--- src/rtl/sad_search_if.sv ---
// sad_search_if: row-fetch, SAD datapath and result signals of sad_search_ctrl.
// SAD_EARLY_TERM_EN adds early_thresh_i / early_term_o.
interface sad_search_if #(
    parameter int ROW_W = 6,
    parameter int ACC_W = 15
);
    logic             start_i;
    logic             busy_o;
    logic             row_req_o;
    logic [ROW_W-1:0] row_idx_o;
    logic             row_valid_i;
    logic [63:0]      row_filter_i;
    logic [63:0]      row_ref_i;
    logic [63:0]      sad_filter_pix_o;
    logic [63:0]      sad_ref_pix_o;
    logic             sad_input_ready_o;
    logic [59:0]      sad_in_i;
    logic             done_o;
    logic [2:0]       best_idx_o;
    logic [ACC_W-1:0] best_sad_o;
`ifdef SAD_EARLY_TERM_EN
    logic [ACC_W-1:0] early_thresh_i;
    logic             early_term_o;
`endif
    modport master (
`ifdef SAD_EARLY_TERM_EN
        input early_thresh_i, output early_term_o,
`endif
        input start_i, row_valid_i, row_filter_i, row_ref_i, sad_in_i,
        output busy_o, row_req_o, row_idx_o, sad_filter_pix_o, sad_ref_pix_o,
        output sad_input_ready_o, done_o, best_idx_o, best_sad_o
    );
    modport slave (
`ifdef SAD_EARLY_TERM_EN
        output early_thresh_i, input early_term_o,
`endif
        output start_i, row_valid_i, row_filter_i, row_ref_i, sad_in_i,
        input busy_o, row_req_o, row_idx_o, sad_filter_pix_o, sad_ref_pix_o,
        input sad_input_ready_o, done_o, best_idx_o, best_sad_o
    );
endinterface

--- src/rtl/sad_search_ctrl.sv ---
// sad_search_ctrl: sequences a sub-pel SAD search over ROWS rows and picks the best of five candidates.
// Optional SAD_EARLY_TERM_EN: abort once every accumulator exceeds early_thresh.
module sad_search_ctrl #(
    parameter int ROWS  = 8,
    parameter int ROW_W = 6,
    parameter int ACC_W = 15
) (
    input logic clk,
    input logic rst,
    sad_search_if.master bus
);
    typedef enum logic [2:0] {IDLE, FETCH, ACCUM, COMPARE, DONE} state_t;
    state_t           state_q;
    logic [ACC_W-1:0] acc_q [5];
    logic [ACC_W-1:0] acc_d [5];
    logic [ROW_W-1:0] row_cnt_q;
    logic [2:0]       cmp_q, cand_idx_q, best_idx_q, cand_k;
    logic [ACC_W-1:0] cand_sad_q, best_sad_q, cand_v;
    logic             busy_q, row_req_q, ready_q, done_q, take, last_row, stop;
    logic [63:0]      filt_q, ref_q;
`ifdef SAD_EARLY_TERM_EN
    logic [ACC_W-1:0] thresh_q;
    logic             hit_q, early_term_q, over;
`endif
    always_comb begin
        for (int k = 0; k < 5; k++) acc_d[k] = acc_q[k] + ACC_W'(bus.sad_in_i[12*k +: 12]);
        // Scan order F, RH, LH, RQ, LQ; strict less keeps ties with the earlier entry
        cand_k   = cmp_q == 3'd0 ? 3'd2 : cmp_q == 3'd1 ? 3'd1 : cmp_q == 3'd2 ? 3'd3 :
                   cmp_q == 3'd3 ? 3'd0 : 3'd4;
        cand_v   = acc_q[cand_k];
        take     = cmp_q == 3'd0 || cand_v < cand_sad_q;
        last_row = row_cnt_q == ROW_W'(ROWS - 1);
`ifdef SAD_EARLY_TERM_EN
        over = 1'b1;
        for (int k = 0; k < 5; k++) over = over & (acc_d[k] > thresh_q);
        stop = last_row || over;
`else
        stop = last_row;
`endif
    end
    always_ff @(posedge clk) begin
        if (rst) begin
            state_q    <= IDLE;
            acc_q      <= '{default: '0};
            row_cnt_q  <= '0;
            cmp_q      <= '0;
            cand_idx_q <= '0;
            cand_sad_q <= '0;
            best_idx_q <= '0;
            best_sad_q <= '0;
            busy_q     <= 1'b0;
            row_req_q  <= 1'b0;
            ready_q    <= 1'b0;
            done_q     <= 1'b0;
            filt_q     <= '0;
            ref_q      <= '0;
`ifdef SAD_EARLY_TERM_EN
            thresh_q     <= '0;
            hit_q        <= 1'b0;
            early_term_q <= 1'b0;
`endif
        end else begin
            case (state_q)
                IDLE: if (bus.start_i) begin
                    state_q   <= FETCH;
                    acc_q     <= '{default: '0};
                    row_cnt_q <= '0;
                    busy_q    <= 1'b1;
                    row_req_q <= 1'b1;
`ifdef SAD_EARLY_TERM_EN
                    thresh_q     <= bus.early_thresh_i;
                    hit_q        <= 1'b0;
                    early_term_q <= 1'b0;
`endif
                end
                FETCH: if (bus.row_valid_i) begin
                    state_q   <= ACCUM;
                    filt_q    <= bus.row_filter_i;
                    ref_q     <= bus.row_ref_i;
                    row_req_q <= 1'b0;
                    ready_q   <= 1'b1;
                end
                ACCUM: begin
                    acc_q     <= acc_d;
                    row_cnt_q <= row_cnt_q + 1'b1;
                    ready_q   <= 1'b0;
                    state_q   <= stop ? COMPARE : FETCH;
                    row_req_q <= !stop;
                    cmp_q     <= '0;
`ifdef SAD_EARLY_TERM_EN
                    hit_q <= stop && !last_row;
`endif
                end
                COMPARE: begin
                    cand_idx_q <= take ? cand_k : cand_idx_q;
                    cand_sad_q <= take ? cand_v : cand_sad_q;
                    cmp_q      <= cmp_q + 1'b1;
                    if (cmp_q == 3'd4) begin
                        best_idx_q <= take ? cand_k : cand_idx_q;
                        best_sad_q <= take ? cand_v : cand_sad_q;
                        done_q     <= 1'b1;
                        state_q    <= DONE;
`ifdef SAD_EARLY_TERM_EN
                        early_term_q <= hit_q;
`endif
                    end
                end
                DONE: begin
                    done_q  <= 1'b0;
                    busy_q  <= 1'b0;
                    state_q <= IDLE;
                end
                default: state_q <= IDLE;
            endcase
        end
    end
    assign bus.busy_o            = busy_q;
    assign bus.row_req_o         = row_req_q;
    assign bus.row_idx_o         = row_cnt_q;
    assign bus.sad_filter_pix_o  = filt_q;
    assign bus.sad_ref_pix_o     = ref_q;
    assign bus.sad_input_ready_o = ready_q;
    assign bus.done_o            = done_q;
    assign bus.best_idx_o        = best_idx_q;
    assign bus.best_sad_o        = best_sad_q;
`ifdef SAD_EARLY_TERM_EN
    assign bus.early_term_o      = early_term_q;
`endif
endmodule

--- src/flat_wrapper.sv ---
// flat-port wrapper written by rule: the top's interface ports become plain ports
module sad_search_ctrl_flat 
#(
    parameter int ROWS  = 8,
    parameter int ROW_W = 6,
    parameter int ACC_W = 15
)
  (clk, rst, bus_start_i, bus_row_valid_i, bus_row_filter_i, bus_row_ref_i, bus_sad_in_i, bus_busy_o, bus_row_req_o, bus_row_idx_o, bus_sad_filter_pix_o, bus_sad_ref_pix_o, bus_sad_input_ready_o, bus_done_o, bus_best_idx_o, bus_best_sad_o);
  sad_search_if #(.ROW_W(ROW_W), .ACC_W(ACC_W)) bus_i ();
  input logic clk;
  input logic rst;
  input wire logic [$bits(bus_i.start_i)-1:0] bus_start_i;
  input wire logic [$bits(bus_i.row_valid_i)-1:0] bus_row_valid_i;
  input wire logic [$bits(bus_i.row_filter_i)-1:0] bus_row_filter_i;
  input wire logic [$bits(bus_i.row_ref_i)-1:0] bus_row_ref_i;
  input wire logic [$bits(bus_i.sad_in_i)-1:0] bus_sad_in_i;
  output wire logic [$bits(bus_i.busy_o)-1:0] bus_busy_o;
  output wire logic [$bits(bus_i.row_req_o)-1:0] bus_row_req_o;
  output wire logic [$bits(bus_i.row_idx_o)-1:0] bus_row_idx_o;
  output wire logic [$bits(bus_i.sad_filter_pix_o)-1:0] bus_sad_filter_pix_o;
  output wire logic [$bits(bus_i.sad_ref_pix_o)-1:0] bus_sad_ref_pix_o;
  output wire logic [$bits(bus_i.sad_input_ready_o)-1:0] bus_sad_input_ready_o;
  output wire logic [$bits(bus_i.done_o)-1:0] bus_done_o;
  output wire logic [$bits(bus_i.best_idx_o)-1:0] bus_best_idx_o;
  output wire logic [$bits(bus_i.best_sad_o)-1:0] bus_best_sad_o;
  assign bus_i.start_i = bus_start_i;
  assign bus_i.row_valid_i = bus_row_valid_i;
  assign bus_i.row_filter_i = bus_row_filter_i;
  assign bus_i.row_ref_i = bus_row_ref_i;
  assign bus_i.sad_in_i = bus_sad_in_i;
  assign bus_busy_o = bus_i.busy_o;
  assign bus_row_req_o = bus_i.row_req_o;
  assign bus_row_idx_o = bus_i.row_idx_o;
  assign bus_sad_filter_pix_o = bus_i.sad_filter_pix_o;
  assign bus_sad_ref_pix_o = bus_i.sad_ref_pix_o;
  assign bus_sad_input_ready_o = bus_i.sad_input_ready_o;
  assign bus_done_o = bus_i.done_o;
  assign bus_best_idx_o = bus_i.best_idx_o;
  assign bus_best_sad_o = bus_i.best_sad_o;
  sad_search_ctrl #(.ROWS(ROWS), .ROW_W(ROW_W), .ACC_W(ACC_W)) u_core (.clk(clk), .rst(rst), .bus(bus_i));
endmodule
--- config.mk ---
export PLATFORM = asap7
export DESIGN_NAME = sad_search_ctrl_flat
export DESIGN_NICKNAME = d
export VERILOG_FILES = /design/src/rtl/sad_search_if.sv /design/src/rtl/sad_search_ctrl.sv /design/src/flat_wrapper.sv
export SDC_FILE = /design/constraint.sdc
export NUM_CORES = 1
export LEC_CHECK = 0
export BUFFER_PORTS_ARGS = -buffer_cell BUFx2_ASAP7_75t_R
export CAP_MARGIN = 40
export CORE_ASPECT_RATIO = 1.5
export CORE_MARGIN = 1.2
export CORE_UTILIZATION = 47
export CORNER = BC
export CTS_CLUSTER_DIAMETER = 25
export DETAILED_ROUTE_END_ITERATION = 10
export GPL_TIMING_DRIVEN = 0
export MAX_ROUTING_LAYER = M5
export PLACE_DENSITY = 0.71
export SKIP_CTS_REPAIR_TIMING = 1
export SYNTH_ARGS = -nofsm -noshare
export SYNTH_HDL_FRONTEND = slang
export SYNTH_SLANG_ARGS = --single-unit
--- constraint.sdc ---
# times in ps, capacitances in fF
create_clock -name clk -period 456 [get_ports clk]
set_clock_uncertainty 15 [all_clocks]
set_input_delay 91.2 -clock clk [delete_from_list [all_inputs] [get_ports clk]]
set_output_delay 91.2 -clock clk [all_outputs]
set_load 2 [all_outputs]
==> results_dict.tcl, run 1 <==
set metrics [dict create \
    dp_slack_ps 56.43 \
    synth_nets 2144 \
    whs_ps 25.84 \
    setup_slack_ps 98.62 \
    vdd_ir_drop_max_mv 3.291 \
    root_buffer "BUFx8" \
    hold_viol_final 0 \
    cp-start-kind "flop" \
    yosys_warnings 1 \
    ys.flop_type "DFFHQNx1" \
    cts_made_buffers 14 \
    io_buffers 336 \
    place.gp.congestion 0.7532 \
    nNetsFinal 2496 \
    hp-class "flop to flop" \
    drt_iter0_drc 549 \
    fillers 2732 \
    setup_viol 0 \
    grt_max_degree 27 \
    slew_headroom 0.7785 \
    leakagePower_uw 0.1840 \
    arrival_ps 402 \
    crit_required_ps 501 \
    dp_hpwl_mm 5.451 \
    die_w_um 20.69 \
    num_rows 101 \
    vias_per_cell 7.844 \
    globalRouteTotalUtil 0.1638 \
    ys_async_sr_fraction 0 \
    drc 0 \
    syn_avg_cell_area_um2 0.1213 \
    wl_per_cell_um 2.697 \
    fmax_mhz 2798 \
    syn_inst 1946 \
    core_um2 497.7 \
    fin_tns_setup_ps 0 \
    clk_pin_slew_ps 16 \
    grt_pass1_vias 17660 \
    critPathMaxFanout 10 \
    period_needed_ps 357.4 \
    cts_max_level 1 \
    insertion_delay_ps 66 \
    placed_area_um2 266.3 \
    status "completed" \
    area.growth.synth_to_final_pct 15.16 \
    power_uw 2110 \
    grt_setup_unrepaired "no" \
    cap_violations 0 \
    overflow 0 \
    min-delay-start "u_core.bus.sad_input_ready_o$_SDFFE_PP0P_" \
    path_class "flop to flop" \
    start_util 0.4741 \
    netlist_area_um2 236.0 \
    finalMaxSlewViolations 0 \
    ant_nets 0 \
    cp-startpoint "u_core.cmp_q[0]$_SDFFE_PP0P_" \
    stdcell_area_um2 271.7 \
    reg2reg_from "u_core.cmp_q[0]$_SDFFE_PP0P_" \
    ys_ff_latch 255 \
    worst_slew_pin_slew_ps 70.87 \
    cts_sinks 255 \
    synth-seq-area-share 0.3151 \
    die_y_um 29.84 \
    drive_above_1_share 0.4445 \
    ioPinCount 348 \
    final_common_cell "BUFx2" \
    endpoint_kind "flop" \
    wirelength_mm 6.765 \
    fp.dieArea_um2 617.5 \
    vias 19670 \
    powerDensity_nw_per_um2 7764 \
    clockBufferDepth 3 \
    layout_worst_path_cycle_share 0.7837 \
    cts_tree "done" \
    synth_cell_types 45 \
    antenna_cells 0 \
    grt_pass1_wl_mm 9.940 \
    drt-pass1-iter-count 4 \
    final_cell_mix "474 x BUFx2, 295 x INVx1, 255 x DFFHQNx1, 235 x AO21x1, 206 x OA211x2" \
]
synth_stat cells (7+ instances only):
master / number / area share
AO32x1: 7 / 0.0035
NAND2x1: 100 / 0.037
AND3x1: 72 / 0.027
AO21x1: 235 / 0.087
XOR2x2: 11 / 0.0075
OR2x2: 22 / 0.0082
DFFHQNx1: 255 / 0.32
OR3x1: 79 / 0.029
AO22x1: 11 / 0.0061
OAI21x1: 16 / 0.0079
AO221x1: 19 / 0.012
AOI211x1: 43 / 0.032
AND4x1: 9 / 0.0039
AO211x2: 8 / 0.0079
AND2x2: 57 / 0.021
BUFx2: 137 / 0.042
INVx1: 295 / 0.055
OA211x2: 206 / 0.10
NOR2x1: 59 / 0.022
OA31x2: 24 / 0.022
MAJx2: 37 / 0.021
BUFx3: 8 / 0.0030
XNOR2x2: 36 / 0.024
OR4x1: 15 / 0.0065
OA22x2: 9 / 0.0056
AOI21x1: 36 / 0.018
OA21x2: 93 / 0.040
worst max-delay path, stage by stage, from the launching register on:
cell and delay (ps):
DFFHQNx1 36, BUFx3 20, BUFx2 28, AOI211x1 23, OA31x2 33, XOR2x2 21, OA211x2 28, AO221x1 25
AND3x1 15, AO21x2 24, BUFx3 22, OR4x1 28, OA211x2 27
sequential cells by signal, indices dropped and copies added (netlist names):
| signal | count |
|---|---|
| u_core.bus.sad_input_ready_o | 1 |
| u_core.bus.sad_filter_pix_o | 64 |
| u_core.state_q | 3 |
| u_core.bus.done_o | 1 |
| u_core.cand_idx_q | 3 |
| u_core.bus.sad_ref_pix_o | 64 |
| u_core.bus.best_sad_o | 15 |
| u_core.cmp_q | 3 |
| u_core.bus.row_req_o | 1 |
| u_core.cand_sad_q | 15 |
| u_core.bus.row_idx_o | 6 |
| u_core.bus.best_idx_o | 3 |
| u_core.acc_q | 75 |
| u_core.bus.busy_o | 1 |
final cells by class:
class | instances | area, um^2 | share of cell area
buffer | 147 | 10.98 | 0.04040
clock buffer | 20 | 5.030 | 0.01851
clock inverter | 4 | 0.3645 | 0.001341
inverter | 295 | 12.90 | 0.04748
multi-input combinational | 1249 | 137.7 | 0.5068
sequential | 255 | 74.36 | 0.2736
tap | 202 | 5.890 | 0.02168
timing repair buffer | 336 | 24.49 | 0.09014
power by group:
part           switching, uW  total [uW]  internal, uW
combinational            288         552           263
sequential              20.3         936           916
clock                    312         621           309
total                    621        2110          1490
through the flow:
| step | util | instances |
|---|---|---|
| finish | 0.5460 | 2508 |
| global route | 0.5460 | 2508 |
| CTS | 0.5460 | 2508 |
| detailed placement | 0.5351 | 2484 |
| global placement | 0.5351 | 2484 |
| floorplan | - | 1946 |
final timing paths:
path / to / slack [ps] / cells after the start
setup / recovery: u_core.cand_sad_q[12]$_SDFFE_PP0P_ / 99 / 12
hold / removal: u_core.bus.sad_input_ready_o$_SDFFE_PP0P_ / 26 / 1
setup reg to reg: u_core.cand_sad_q[12]$_SDFFE_PP0P_ / 99 / 12
hold reg to reg: u_core.bus.sad_input_ready_o$_SDFFE_PP0P_ / 26 / 1
logic make-up (layout without fill, tap and decap cells):
logic type               Yosys count  count (layout)  synth area share
AO/OA/AOI/OAI                    732             732            0.3623
XOR/XNOR                          48              48           0.03269
adder cells (fa/ha/maj)           43              43           0.02577
buffers and inverters            442             802            0.1012
flip-flops                       255             255            0.3151
AND/OR/NAND/NOR                  426             426            0.1629
per-layer routing:
layer,wire length (um),track usage,vias up
M6,0,-,0
M5,312,0.03686,0
M1,-,-,7479
M7,0,-,-
M4,616,0.02463,219
M3,3521,0.2854,1263
M2,2314,0.2593,10710
No activity file was read; power rests on OpenSTA's default activity.
==> inputs of run 2 (changes only) <==
--- a/config.mk
+++ b/config.mk
@@ -5,6 +5,7 @@
 export SDC_FILE = /design/constraint.sdc
 export NUM_CORES = 1
 export LEC_CHECK = 0
+export ABC_AREA = 1
 export BUFFER_PORTS_ARGS = -buffer_cell BUFx2_ASAP7_75t_R
 export CAP_MARGIN = 40
 export CORE_ASPECT_RATIO = 1.5
@@ -15,7 +16,7 @@
 export DETAILED_ROUTE_END_ITERATION = 10
 export GPL_TIMING_DRIVEN = 0
 export MAX_ROUTING_LAYER = M5
-export PLACE_DENSITY = 0.71
+export PLACE_DENSITY = 0.74
 export SKIP_CTS_REPAIR_TIMING = 1
 export SYNTH_ARGS = -nofsm -noshare
 export SYNTH_HDL_FRONTEND = slang
==> constraint.sdc (replaced) <==
# times in ps, capacitances in fF
create_clock -name clk -period 300 [get_ports clk]
set_clock_uncertainty 15 [all_clocks]
set_input_delay 60 -clock clk [delete_from_list [all_inputs] [get_ports clk]]
set_output_delay 60 -clock clk [all_outputs]
set_load 2 [all_outputs]
==> run 2 against run 1 <==
The flow now finishes with violations (negative setup slack). Synthesized cell count shrank 1.9%. Largest power group unchanged. Global-route usage shrank 0.80 points. Largest cell class unchanged. Synthesized area shrank 3.9%. Highest routed layer unchanged.
==> results_dict.tcl, run 2 <==
set metrics [dict create \
    regMostFlops "u_core.acc_q" \
    leakagePower_uw 0.1999 \
    place.gp.congestion 0.6577 \
    vias 18180 \
    wirelength_mm 6.373 \
    largest_reg_flops 75 \
    path_class "flop to flop" \
    die_w_um 20.33 \
    fin_tns_setup_ps -1080 \
    syn_avg_cell_area_um2 0.1188 \
    grt_pass1_vias 16690 \
    synth_top_area_frac 0.3279 \
    overflow 0 \
    whs_ps 3.261 \
    cp-start-kind "flop" \
    synthAdderAreaFrac 0.01234 \
    globalRouteTotalUtil 0.1558 \
    p_clk_frac 0.302 \
    cts_made_buffers 14 \
    power_uw 3350 \
    io_buffers 346 \
    yosys-top-cells-area "DFFHQNx1 33%, OA21x2 14%, INVx1 6.6%" \
    worst_slew_pin_slew_ps 93.58 \
    yosys.area_share.simple 0.1740 \
    area.growth.synth_to_final_pct 22.99 \
    crit_required_ps 337 \
    hold_viol_final 0 \
    period_needed_ps 333.7 \
    wl_per_cell_um 2.404 \
    num_rows 99 \
    use_m3 0.2567 \
    finalMaxSlewViolations 0 \
    endpoint_kind "flop" \
    slew_headroom 0.7076 \
    synth_comb_area_leader "compound AO/OA/AOI/OAI gates" \
    ys_async_sr_fraction 0 \
    vdd_ir_drop_max_mv 5.409 \
    die_y_um 29.30 \
    p_int_uw 2358 \
    synth_common_cells "344 x INVx1, 303 x OA21x2, 255 x DFFHQNx1, 135 x NAND2x1, 125 x AO21x1" \
    grt_max_degree 28 \
    cts_sinks 255 \
    pwr-share-comb 0.276 \
    fillers 2343 \
    m4_usage 0.08421 \
    setup_viol 36 \
    synth-compound-area-share 0.3328 \
    fp.dieArea_um2 595.8 \
    synth_cell_types 41 \
    violations "negative setup slack" \
    pwr-share-seq 0.422 \
    cap_violations 0 \
    root_buffer "BUFx8" \
    grt_busiest_layer "M3" \
    p_sw_frac 0.2959 \
    clockBufferDepth 3 \
    clk_pin_slew_ps 17 \
    antenna_cells 0 \
    syn_inst 1909 \
    fmax_mhz 2997 \
    final_common_cell "BUFx2" \
    setup_slack_ps -33.72 \
    drt-pass1-iter-count 4 \
    ioPinCount 348 \
    drt_iter0_drc 239 \
    ant_nets 0 \
    synth_xor_area_frac 0.04597 \
    ys_ff_latch 255 \
    synth.most_common_cell "INVx1" \
    drive_above_1_share 0.4713 \
    nNetsFinal 2645 \
    cts_max_level 1 \
    yosys_warnings 1 \
    status "finished, violations left" \
    insertion_delay_ps 67 \
    use_m2 0.2141 \
    synth_top_area_cell "DFFHQNx1" \
    critPathMaxFanout 6 \
    vias_per_cell 6.856 \
    final_cell_mix "552 x BUFx2, 342 x INVx1, 303 x OA21x2, 254 x DFFHQNx1, 132 x NAND2x1" \
    cts_tree "done" \
    arrival_ps 371 \
    netlist_area_um2 226.8 \
    dp_hpwl_mm 4.990 \
    layout_worst_path_cycle_share 1.112 \
    drc 0 \
    grt_pass1_wl_mm 8.956 \
    switchingPower_uw 991.1 \
    synth-seq-area-share 0.3279 \
    hp-class "input pin to flop" \
    powerDensity_nw_per_um2 12010 \
    ys.flop_type "DFFHQNx1" \
    start_util 0.4746 \
    dp_slack_ps -54.89 \
    grt_setup_unrepaired "yes" \
    core_um2 477.8 \
    synth_nets 2107 \
]
-- run 2: cell count changes in the layout (fill, tap and decap cells not counted), sizes merged, moves of 82 or more --
cell	before	now
BUF	503	641
OA21	93	303
OAI21	16	123
AOI21	36	118
AO21	236	125
OA211	206	6
-- run 2: logic make-up after synthesis --
group,count (synthesis)
fa+ha+maj,18
buf+inv,445
simple gates,417
flops,255
compound gates,709
xor+xnor,65
-- run 2: layout make-up --
class / count / area (um^2) / share of cell area
clock buffer: 20 / 5.628 / 0.02018
timing repair buffer: 522 / 39.21 / 0.1406
buffer: 99 / 9.215 / 0.03304
tap: 198 / 5.774 / 0.02070
multi-input combinational: 1209 / 129.3 / 0.4635
sequential: 255 / 74.37 / 0.2667
clock inverter: 2 / 0.2187 / 0.0007841
inverter: 346 / 15.21 / 0.05452
-- run 2: layer usage --
layer,wire length (um),up-vias
M1,-,7181
M5,206,0
M2,2024,9674
M4,925,140
M6,0,0
M3,3216,1181
M7,0,-
-- run 2: critical path: stages (launching register included) --
cell      delay [ps]
DFFHQNx1          40
BUFx6f            16
XOR2x2            34
BUFx12f           18
BUFx12f           14
AOI21x1            9
OAI21x1           16
OAI21x1           15
BUFx3             17
XOR2x2            21
NOR2x2             9
NAND2x2            8
OAI21x1           11
AOI21x1           14
BUFx3             22
NAND2x1           12
OAI21x1           15
AOI21x1           10
-- run 2: worst paths after layout --
check / start / end / slack, ps / cells past startpoint
min reg2reg: u_core.acc_q[43]$_SDFFE_PP0P_ / u_core.acc_q[43]$_SDFFE_PP0P_ / 29 / 1
min: bus_sad_in_i[24] / u_core.acc_q[30]$_SDFFE_PP0P_ / 3 / 3
max: u_core.cmp_q[1]$_SDFFE_PP0P_ / u_core.bus.best_idx_o[1]$_SDFFE_PP0P_ / -34 / 17
max reg2reg: u_core.cmp_q[1]$_SDFFE_PP0P_ / u_core.bus.best_idx_o[1]$_SDFFE_PP0P_ / -34 / 17
-- run 2: power groups by stage --
stage	logic, uW	clock network (uW)	registers (uW)
finish	924	1010	1410
global route	955	1040	1410
global placement	805	0	1460
CTS	815	1010	1420
detailed placement	812	0	1460
floorplan	612	0	1450
-- run 2: per-stage QoR --
stage,utilization,area (um^2),instances
2_1_floorplan,-,226.9,1909
3_3_place_gp,0.5398,257.9,2453
3_5_place_dp,0.5398,257.9,2453
4_1_cts,0.5520,263.8,2475
5_1_grt,0.5838,278.9,2651
6_report,0.5838,278.9,2651
==> inputs of run 3 (changes only) <==
--- a/config.mk
+++ b/config.mk
@@ -8,7 +8,6 @@
 export ABC_AREA = 1
 export BUFFER_PORTS_ARGS = -buffer_cell BUFx2_ASAP7_75t_R
 export CAP_MARGIN = 40
-export CORE_ASPECT_RATIO = 1.5
 export CORE_MARGIN = 1.2
 export CORE_UTILIZATION = 47
 export CORNER = BC
==> run 3 against run 2 <==
The run still ends with negative setup slack unresolved. Maximum frequency down 2.0%. Critical path depth unchanged. Die area down 0.36%. Clock-buffer cell count down 2. Routed wire length down 6.4%. Worst hold slack better by 2.9 ps. Sequential share of layout area up 0.20 points. Global-route usage down 0.69 points. Power down 1.4%. Flip-flop and latch count unchanged. Cell count down 1.6%. Critical path type unchanged. Highest routed layer unchanged.
==> results_dict.tcl, run 3 (same netlist as run 2, synthesis figures left out) <==
set metrics [dict create \
    status "finished, violations left" \
    violations "negative setup slack" \
    final_cell_mix "553 x BUFx2, 343 x INVx1, 303 x OA21x2, 254 x DFFHQNx1, 133 x NAND2x1" \
    hold_viol_final 0 \
    setup_viol 36 \
    pwr-share-comb 0.272 \
    vdd_ir_drop_max_mv 6.300 \
    insertion_delay_ps 65 \
    cap_violations 0 \
    wirelength_mm 5.967 \
    powerDensity_nw_per_um2 11930 \
    overflow 0 \
    ant_nets 0 \
    io_buffers 346 \
    drt-pass1-iter-count 4 \
    grt_setup_unrepaired "yes" \
    grt_max_degree 27 \
    regMostFlops "u_core.acc_q" \
    clk_pin_slew_ps 15 \
    cp_common_cell "OAI21x1" \
    worst_slew_pin_slew_ps 91.50 \
    cp-start-kind "flop" \
    core_um2 472.4 \
    p_clk_frac 0.300 \
    dp.cells 2415 \
    dp_slack_ps -56.90 \
    p_sw_frac 0.2983 \
    critPathMaxFanout 10 \
    worst_path_max_delay_cell "DFFHQNx1" \
    clockBufferDepth 3 \
    die_w_um 24.37 \
    grt_pass1_vias 16180 \
    cts_max_level 1 \
    fin_cells 2608 \
    wl_per_cell_um 2.288 \
    path_cells "BUFx6f > XOR2x2 > NAND2x2 > BUFx12f > OAI21x1 > NOR2x1 > OAI21x1 > NOR2x1 > OAI21x1 > NOR2x2 > NAND2x1 > NOR2x1 > AOI21x1 > BUFx3 > OAI21x1 > NAND2x1 > AOI21x1" \
    num_rows 80 \
    cts_sinks 255 \
    fmax_mhz 2938 \
    largest_reg_flops 75 \
    drt_iter0_drc 299 \
    worst_path_largest_cell_delay_ps 39 \
    hp-class "input pin to flop" \
    nNetsFinal 2639 \
    leakagePower_uw 0.1978 \
    arrival_ps 384 \
    pwr-share-seq 0.428 \
    start_util 0.4800 \
    switchingPower_uw 984.9 \
    drive_above_1_share 0.4681 \
    root_buffer "BUFx8" \
    fillers 2424 \
    antenna_cells 0 \
    place.gp.congestion 0.6931 \
    grt_pass1_wl_mm 8.657 \
    p_int_uw 2317 \
    area.growth.synth_to_final_pct 22.09 \
    crit_required_ps 343 \
    setup_slack_ps -40.41 \
    path_class "flop to flop" \
    globalRouteTotalUtil 0.1489 \
    dp_hpwl_mm 4.649 \
    final_common_cell "BUFx2" \
    cts_tree "done" \
    finalMaxSlewViolations 0 \
    endpoint_kind "flop" \
    cts_made_buffers 15 \
    fp.dieArea_um2 593.7 \
    vias 18160 \
    vias_per_cell 6.962 \
    drc 0 \
    ioPinCount 348 \
    period_needed_ps 340.4 \
    layout_worst_path_cycle_share 1.135 \
    die_y_um 24.37 \
    slew_headroom 0.7141 \
]
[run 3: cell types whose count changed in the layout (fill, tap and decap cells not counted), sizes merged]
cell and change:
CKINVDC +2, INV +2, BUF -9
[run 3: through the flow]
stage | setup TNS (ps) | instance area (um^2) | power (uW) | utilization | hold slack [ps]
floorplan | -627.5 | 226.9 | 2066 | - | 25.93
global placement | -1873 | 256.8 | 2258 | 0.5436 | 27.36
detailed placement | -2001 | 256.8 | 2264 | 0.5436 | 28.26
CTS | -1564 | 263.0 | 3220 | 0.5567 | -10.40
global route | -1554 | 276.9 | 3375 | 0.5861 | 2.571
finish | -1299 | 276.9 | 3302 | 0.5861 | 6.150
[run 3: path summary, 6_finish.rpt]
kind / start / to / slack (ps) / depth (start not counted)
max: u_core.cmp_q[1]$_SDFFE_PP0P_ / u_core.bus.best_sad_o[9]$_SDFFE_PP0P_ / -40 / 17
max reg2reg: u_core.cmp_q[1]$_SDFFE_PP0P_ / u_core.bus.best_sad_o[9]$_SDFFE_PP0P_ / -40 / 17
min reg2reg: u_core.acc_q[43]$_SDFFE_PP0P_ / u_core.acc_q[43]$_SDFFE_PP0P_ / 28 / 1
min: bus_row_filter_i[12] / u_core.bus.sad_filter_pix_o[12]$_SDFFE_PP0P_ / 6 / 3
[run 3: power by group through the flow]
stage / Sequential, uW / Clock (uW) / Combinational (uW)
5_1_grt: 1420 / 1030 / 932
3_5_place_dp: 1460 / 0 / 806
3_3_place_gp: 1460 / 0 / 801
6_report: 1410 / 990 / 898
2_1_floorplan: 1450 / 0 / 612
4_1_cts: 1420 / 995 / 809
[run 3: area by class of cell]
class / instances / area [um^2] / area share
clock inverters: 6 / 1.064 / 0.003844
repair buffers: 515 / 38.37 / 0.1386
clock buffers: 18 / 5.118 / 0.01848
flip-flops and latches: 255 / 74.37 / 0.2686
well taps: 160 / 4.666 / 0.01685
inverters: 346 / 15.19 / 0.05487
multi-input cells: 1209 / 128.8 / 0.4653
plain buffers: 99 / 9.244 / 0.03339
[run 3: routing by layer]
layer / GRT usage / wire, um / share of wire
M4: 0.06859 / 780 / 0.13
M7: - / 0 / 0
M6: - / 0 / 0
M2: 0.2357 / 2130 / 0.36
M5: 0.03463 / 285 / 0.048
M3: 0.2232 / 2771 / 0.46
[run 3: worst max-delay path, delay by kind of cell, from the launching register on]
| kind | cells | cell delay [ps] |
|---|---|---|
| simple gates | 7 | 90 |
| compound gates | 6 | 89 |
| buf+inv | 3 | 58 |
| flops | 1 | 39 |
| xor+xnor | 1 | 34 |
